`src/rtl/check_pkg.sv`:
```
// Shared types and helpers for the expected/actual check scoreboard.
// The record type mirrors the default module configuration. A scoreboard
// built with other widths declares its own record of the same layout.
package check_pkg;

    localparam int DEF_DATA_W = 32;
    localparam int DEF_N_CH   = 4;
    localparam int DEF_TAG_W  = 16;
    localparam int DEF_CH_W   = (DEF_N_CH > 1) ? $clog2(DEF_N_CH) : 1;

    // Widest vector the helpers accept (popcount input and counter width).
    localparam int MAX_W = 64;

    typedef struct packed {
        logic [DEF_CH_W-1:0]   ch;
        logic [DEF_TAG_W-1:0]  tag;
        logic [DEF_DATA_W-1:0] expected;
        logic [DEF_DATA_W-1:0] actual;
    } fail_rec_t;

    // Count the set bits of a strobe vector; callers zero-extend to 64 bits.
    function automatic logic [6:0] popcount(input logic [MAX_W-1:0] v);
        logic [6:0] c;
        c = '0;
        for (int i = 0; i < MAX_W; i++) begin
            c = c + 7'(v[i]);
        end
        return c;
    endfunction

    // a + b clamped to 2^w - 1. w is the counter width, 1..64.
    function automatic logic [MAX_W-1:0] sat_add(input logic [MAX_W-1:0] a,
                                                 input logic [MAX_W-1:0] b,
                                                 input int unsigned     w);
        logic [MAX_W:0] sum;
        logic [MAX_W:0] lim;
        sum = {1'b0, a} + {1'b0, b};
        if (w >= MAX_W) begin
            lim = {1'b0, {MAX_W{1'b1}}};
        end else begin
            lim = ({{MAX_W{1'b0}}, 1'b1} << w) - {{MAX_W{1'b0}}, 1'b1};
        end
        return (sum > lim) ? lim[MAX_W-1:0] : sum[MAX_W-1:0];
    endfunction

endpackage

```
`src/rtl/sync_fifo.sv`:
```
// Synchronous first-word-fall-through FIFO with occupancy count.
// Handshake: the read side presents pop_data whenever pop_valid=1 and an entry
// leaves on a rising edge where pop_valid & pop_ready; pop_data reads as zero
// while empty. The write side accepts push_data on an edge where push=1 and
// either the FIFO is not full or a pop happens on that same edge.
module sync_fifo #(
    parameter int WIDTH = 8,
    parameter int DEPTH = 16,
    localparam int AW = $clog2(DEPTH),
    localparam int CW = AW + 1
) (
    input  logic             clk,
    input  logic             rst_n,
    input  logic             clear,
    input  logic             push,
    input  logic [WIDTH-1:0] push_data,
    output logic             full,
    output logic             pop_valid,
    input  logic             pop_ready,
    output logic [WIDTH-1:0] pop_data,
    output logic [CW-1:0]    count
);

    logic [WIDTH-1:0] mem [DEPTH];
    logic [AW-1:0]    wr_ptr;
    logic [AW-1:0]    rd_ptr;
    logic             do_push;
    logic             do_pop;

    // Handshake decode; a pop frees a slot for a push on the same edge.
    always_comb begin
        pop_valid = (count != '0);
        full      = (count == CW'(DEPTH));
        do_pop    = pop_valid & pop_ready;
        do_push   = push & (~full | do_pop);
        pop_data  = pop_valid ? mem[rd_ptr] : '0;
    end

    // Pointers and occupancy; pointers wrap naturally (DEPTH is a power of 2).
    always_ff @(posedge clk or negedge rst_n) begin
        if (!rst_n) begin
            wr_ptr <= '0;
            rd_ptr <= '0;
            count  <= '0;
        end else if (clear) begin
            wr_ptr <= '0;
            rd_ptr <= '0;
            count  <= '0;
        end else begin
            if (do_push) wr_ptr <= wr_ptr + AW'(1);
            if (do_pop)  rd_ptr <= rd_ptr + AW'(1);
            case ({do_push, do_pop})
                2'b10:   count <= count + CW'(1);
                2'b01:   count <= count - CW'(1);
                default: count <= count;
            endcase
        end
    end

    // Storage array; contents need no reset because reads are gated by count.
    always_ff @(posedge clk) begin
        if (do_push) mem[wr_ptr] <= push_data;
    end

endmodule

```
`src/rtl/check_scoreboard.sv`:
```
// Multi-channel masked expected/actual checker with saturating pass/fail/drop
// counters and a drainable log of failures. Counters up to 64 bits wide.
// Failing checks land in a per-channel hold register, and the lowest occupied
// hold register moves into the fail-log FIFO one entry per cycle.
module check_scoreboard
    import check_pkg::*;
#(
    parameter int DATA_W    = 32,
    parameter int N_CH      = 4,
    parameter int TAG_W     = 16,
    parameter int LOG_DEPTH = 16,
    parameter int CNT_W     = 32,
    localparam int CH_W = (N_CH > 1) ? $clog2(N_CH) : 1,
    localparam int LC_W = $clog2(LOG_DEPTH) + 1
) (
    input  logic                   clk,
    input  logic                   rst_n,
    input  logic                   clear,
    input  logic [N_CH-1:0]        chk_valid,
    input  logic [N_CH*TAG_W-1:0]  chk_tag,
    input  logic [N_CH*DATA_W-1:0] chk_expected,
    input  logic [N_CH*DATA_W-1:0] chk_actual,
    input  logic [N_CH*DATA_W-1:0] chk_mask,
    output logic [CNT_W-1:0]       pass_count,
    output logic [CNT_W-1:0]       fail_count,
    output logic [CNT_W-1:0]       drop_count,
    output logic                   any_fail,
    output logic                   log_valid,
    input  logic                   log_ready,
    output logic [CH_W-1:0]        log_ch,
    output logic [TAG_W-1:0]       log_tag,
    output logic [DATA_W-1:0]      log_expected,
    output logic [DATA_W-1:0]      log_actual,
    output logic [LC_W-1:0]        log_count
);

    typedef struct packed {
        logic [CH_W-1:0]   ch;
        logic [TAG_W-1:0]  tag;
        logic [DATA_W-1:0] expected;
        logic [DATA_W-1:0] actual;
    } rec_t;

    localparam int REC_W = $bits(rec_t);

    logic [N_CH-1:0] fail_hit;
    logic [N_CH-1:0] pass_stb;
    logic [N_CH-1:0] fail_stb;
    logic [N_CH-1:0] hold_vld;
    rec_t            hold_rec [N_CH];
    logic [N_CH-1:0] drain_sel;
    logic [N_CH-1:0] load_en;
    logic [N_CH-1:0] drop_en;
    logic            fifo_full;
    logic            drain_en;
    rec_t            push_rec;
    rec_t            head_rec;
    logic [REC_W-1:0] head_bits;

    // Masked compare per channel; an all-zero mask can never flag a difference.
    always_comb begin
        fail_hit = '0;
        for (int i = 0; i < N_CH; i++) begin
            fail_hit[i] = |((chk_expected[i*DATA_W +: DATA_W] ^
                             chk_actual[i*DATA_W +: DATA_W]) &
                            chk_mask[i*DATA_W +: DATA_W]);
        end
        pass_stb = chk_valid & ~fail_hit;
        fail_stb = chk_valid & fail_hit;
    end

    // Pick the lowest occupied hold register for the FIFO; a same-edge pop
    // makes room even when the FIFO is full.
    always_comb begin
        drain_en  = (|hold_vld) & (~fifo_full | (log_valid & log_ready));
        drain_sel = drain_en ? (hold_vld & (~hold_vld + N_CH'(1))) : '0;
        push_rec  = '0;
        for (int i = 0; i < N_CH; i++) begin
            if (drain_sel[i]) push_rec = hold_rec[i];
        end
        // A hold register that drains this edge can take a new failure.
        load_en = fail_stb & (~hold_vld | drain_sel);
        drop_en = fail_stb & hold_vld & ~drain_sel;
    end

    // Hold registers: load on failure, free when pushed into the FIFO.
    always_ff @(posedge clk or negedge rst_n) begin
        if (!rst_n) begin
            hold_vld <= '0;
            for (int i = 0; i < N_CH; i++) hold_rec[i] <= '0;
        end else if (clear) begin
            hold_vld <= '0;
            for (int i = 0; i < N_CH; i++) hold_rec[i] <= '0;
        end else begin
            for (int i = 0; i < N_CH; i++) begin
                if (load_en[i]) begin
                    hold_vld[i] <= 1'b1;
                    hold_rec[i] <= '{ch:       CH_W'(i),
                                     tag:      chk_tag[i*TAG_W +: TAG_W],
                                     expected: chk_expected[i*DATA_W +: DATA_W],
                                     actual:   chk_actual[i*DATA_W +: DATA_W]};
                end else if (drain_sel[i]) begin
                    hold_vld[i] <= 1'b0;
                end
            end
        end
    end

    // Saturating counters and the sticky failure flag.
    always_ff @(posedge clk or negedge rst_n) begin
        if (!rst_n) begin
            pass_count <= '0;
            fail_count <= '0;
            drop_count <= '0;
            any_fail   <= 1'b0;
        end else if (clear) begin
            pass_count <= '0;
            fail_count <= '0;
            drop_count <= '0;
            any_fail   <= 1'b0;
        end else begin
            pass_count <= CNT_W'(sat_add(MAX_W'(pass_count),
                                         MAX_W'(popcount(MAX_W'(pass_stb))), CNT_W));
            fail_count <= CNT_W'(sat_add(MAX_W'(fail_count),
                                         MAX_W'(popcount(MAX_W'(fail_stb))), CNT_W));
            drop_count <= CNT_W'(sat_add(MAX_W'(drop_count),
                                         MAX_W'(popcount(MAX_W'(drop_en))), CNT_W));
            if (|fail_stb) any_fail <= 1'b1;
        end
    end

    sync_fifo #(
        .WIDTH (REC_W),
        .DEPTH (LOG_DEPTH)
    ) u_log_fifo (
        .clk       (clk),
        .rst_n     (rst_n),
        .clear     (clear),
        .push      (drain_en),
        .push_data (push_rec),
        .full      (fifo_full),
        .pop_valid (log_valid),
        .pop_ready (log_ready),
        .pop_data  (head_bits),
        .count     (log_count)
    );

    // Unpack the head entry; the FIFO already zeroes it while empty.
    always_comb begin
        head_rec     = rec_t'(head_bits);
        log_ch       = head_rec.ch;
        log_tag      = head_rec.tag;
        log_expected = head_rec.expected;
        log_actual   = head_rec.actual;
    end

endmodule

```
`config.mk`:
```
export PLATFORM = asap7
export DESIGN_NAME = check_scoreboard
export DESIGN_NICKNAME = d
export VERILOG_FILES = /design/src/rtl/check_pkg.sv /design/src/rtl/sync_fifo.sv /design/src/rtl/check_scoreboard.sv
export SDC_FILE = /design/constraint.sdc
export NUM_CORES = 2
export LEC_CHECK = 0
export BUFFER_PORTS_ARGS = -buffer_cell BUFx2_ASAP7_75t_R
export CAP_MARGIN = 10
export CORE_ASPECT_RATIO = 1.5
export CORE_UTILIZATION = 44
export CORNER = BC
export DETAILED_ROUTE_END_ITERATION = 8
export GPL_TIMING_DRIVEN = 0
export PLACE_DENSITY = 0.65
export SYNTH_ARGS = -nofsm -noshare
export SYNTH_HDL_FRONTEND = slang
export SYNTH_SLANG_ARGS = --single-unit
```
`constraint.sdc`:
```
# times in ps, capacitances in fF
create_clock -name clk -period 540 [get_ports clk]
set_clock_uncertainty 20 [all_clocks]
set_input_delay 54 -clock clk [delete_from_list [all_inputs] [get_ports clk]]
set_output_delay 54 -clock clk [all_outputs]
set_load 5 [all_outputs]
```
==> qor.yml <==
status: "complete, but fails checks"
violations: "slew limit, setup timing"
post-place-cells: 11100
yosys.area.top_type_share_pct: 30.3
final_common_cell: "BUFx2"
worst_pin_slew_ps: 352
cts_hold_buf: 1596
cts_buffers: 82
firstDrtPassIters: 6
io_pins: 641
numClockSinks: 1749
m3WireLength_um: 23200
path_clk_slew_ps: 14
vias: 105000
clk_latency_ps: 92
die_area_um2: 3090
wl_per_cell_um: 3.47
rsz0062_at_grt: "no"
hp-class: "in2reg"
yosys_warnings: 1
syn_area_per_cell_um2: 0.133
irDropWorstVdd_mv: 5.47
fill_cells: 13400
syn_area_um2: 1260
max-cap-violations: 0
die_x_um: 45.7
p_leak_uw: 0.981
synth_flop_cell: "DFFHQNx1"
timing.rr.end: "drop_count[29]"
cp_max_fo: 6
rows: 242
fin_cells: 12900
drive_gt1_share_pct: 50.1
cp-end-kind: "register"
yosysTopAreaCell: "DFFHQNx1"
multi_input_area_um2: 618
grt_pass1_wl_um: 62200
fmax_mhz: 1820
arrival_ps: 598
pwr-share-comb_pct: 40.2
switching_share_pct: 32.9
clock-root-buffer: "BUFx16f"
ant_nets: 0
layout_setup_ws_ps: -8.28
ctsHtreeMaxLevel: 3
seqPwrFrac_pct: 35.9
netlist_top_cells_area: "DFFHQNx1 30%, DFFASRHQNx1 13%, NAND2x1 12%, OA21x2 12%, OA211x2 8.3%"
finalCriticalPeriod_ps: 548
grt_pass1_vias: 94100
gp_congestion: 0.668
crit_type: "in2reg"
dieHeight_um: 67.6
dpl.hpwl_um: 33300
drt_iter0_markers: 2448
reg2reg_slack_ps: 7
final_cell_mix: "3063 x BUFx2, 1750 x NAND2x1, 1422 x OA21x2"
critPathCapture: "drop_count[29]"
cts_setup_buffers: 0
r2r_cells: 17
drt_wl_total_um: 44800
synthArstFlopShare_pct: 25.0
r2r-start: "u_log_fifo.count[2]"
cts_buffer_depth: 3
drv_slew: 47
startpoint_type: "primary input"
power_density_nw_per_um2: 12200
yosysUniqueCellTypes: 43
ys_ff_latch: 1749
p_sw_uw: 6080
port_buffers: 639
synth_cells: 9459
routed-wl-m4_um: 5500
area_delta_synth_final_pct: 19.9
ff_latch_area_um2: 548
gr-usage-all-layers_pct: 16.7
crit_start: "chk_actual[74]"
cts_tree: "done"
cp.required_ps: 589
seq_area_frac_synth_pct: 43.4
worstHoldStart: "chk_tag[51]"
drc: 0
setup_viol: 1
intPower_uw: 12400
hold_violations: 0
globalRouteOverflowTotal: 0
core_um2: 2850
vias_per_cell: 8.16
grt_max_degree: 103
maxSlewHeadroom_pct: -10.1
power_uw: 18500
antenna_cells: 0
period_share_pct: 102
clock_power_share_pct: 24.0
wl_m2_um: 13100
final_nets: 12700
start_util_pct: 44.2
## worst max-delay path, cell delays in order
cell      delay, ps
BUFx2            12
BUFx2            15
BUFx2            14
BUFx2            15
XOR2x2           23
AO22x1           22
AOI221x1         18
AND4x1           31
AND2x2           20
NOR2x1           26
NAND2x1          39
FAx1             39
INVx1            15
FAx1             20
INVx1            19
FAx1             35
INVx1            11
OR4x1            31
OR2x2            28
OR4x1            36
OR5x1            38
XNOR2x1          18
AOI21x1           9
## power by group through the flow
stage | combinational (uW) | clock, uW | sequential (uW)
floorplan | 5680 | 0 | 6730
global placement | 7000 | 0 | 6790
detailed placement | 7050 | 0 | 6790
CTS | 7350 | 4430 | 6630
global route | 7650 | 4540 | 6660
finish | 7430 | 4430 | 6630
## area by class of cell
cell class                      instances  area share (%)
Sequential cell                      1749            36.2
Inverter                              707            2.04
Clock inverter                         27           0.181
Multi-Input combinational cell       6137            40.8
Tap cell                              606            1.17
Clock buffer                          126            3.09
Tie cell                              437            1.26
Buffer                                865            4.29
Timing Repair Buffer                 2239            10.9
## worst min path at each step
stage	endpoint	slack, ps	cells past startpoint
floorplan	any_fail	17	0
detailed placement	u_log_fifo.count[1]	22	1
global placement	u_log_fifo.count[1]	20	1
CTS	hold_rec[132]	0.009	7
global route	hold_rec[67]	10	6
finish	hold_rec[67]	19	6
## cell usage after synthesis, types with 2 or more instances
master,n
AND3x1,104
DFFHQNx1,1312
OAI21x1,14
AOI211x1,3
DFFASRHQNx1,437
AO21x1,660
AOI21x1,70
OA21x2,1422
OR4x1,36
AND4x1,7
OA211x2,896
AO221x1,14
AO211x2,2
OR2x4,2
NOR3x1,6
XNOR2x2,76
BUFx3,34
AND2x2,257
OR3x1,309
NOR2x1,22
MAJx2,3
BUFx2,821
OR2x2,108
AOI22x1,12
AO22x1,38
OR5x1,14
INVx1,707
FAx1,11
BUFx12f,5
AOI221x1,2
OAI22x1,161
OR4x2,2
NAND2x1,1750
XOR2x2,130
BUFx6f,4
## per-layer routing
| metal | global-route usage (%) | up-vias | share of wire, % |
|---|---|---|---|
| M1 | - | 36900 | - |
| M2 | 32.4 | 57900 | 29 |
| M3 | 37.4 | 9084 | 52 |
| M4 | 4.43 | 1223 | 12 |
| M5 | 6.84 | 22 | 6.6 |
| M6 | 0.00397 | 8 | 0.027 |
| M7 | 0.281 | - | 0.20 |
## sequential cells by signal (all words and copies together), names as in the netlist
name	cells
any_fail	1
drop_count	32
fail_count	32
hold_rec	323
hold_vld	4
pass_count	32
u_log_fifo.count	5
u_log_fifo.mem	1312
u_log_fifo.rd_ptr	4
u_log_fifo.wr_ptr	4
## stage by stage
step                      hold slack, ps  instance area (um2)  utilization, %  worst slack (ps)  TNS (ps)
final                               19.3                 1510            53.0             -8.28     -8.28
after global routing                10.4                 1510            53.0            0.0573         0
after CTS                        0.00867                 1510            53.0              21.7         0
after detailed placement            21.5                 1350            47.2             -44.3     -1135
after global placement              20.0                 1350            47.1              -207    -49299
after floorplan                     17.1                 1280               -              47.6         0
## logic make-up (layout without fill, tap and decap cells)
kind of cell,count (synthesis),count (layout),synth area share (%)
AO/OA/AOI/OAI,3295,3295,27.8
AND/OR/NAND/NOR,2621,2621,18.3
XOR/XNOR,207,207,2.63
buffers and inverters,1572,3964,7.59
adder cells (fa/ha/maj),14,14,0.209
other,1,437,0.00347
flip-flops,1749,1749,43.4
(Power assumes the default switching activity.)
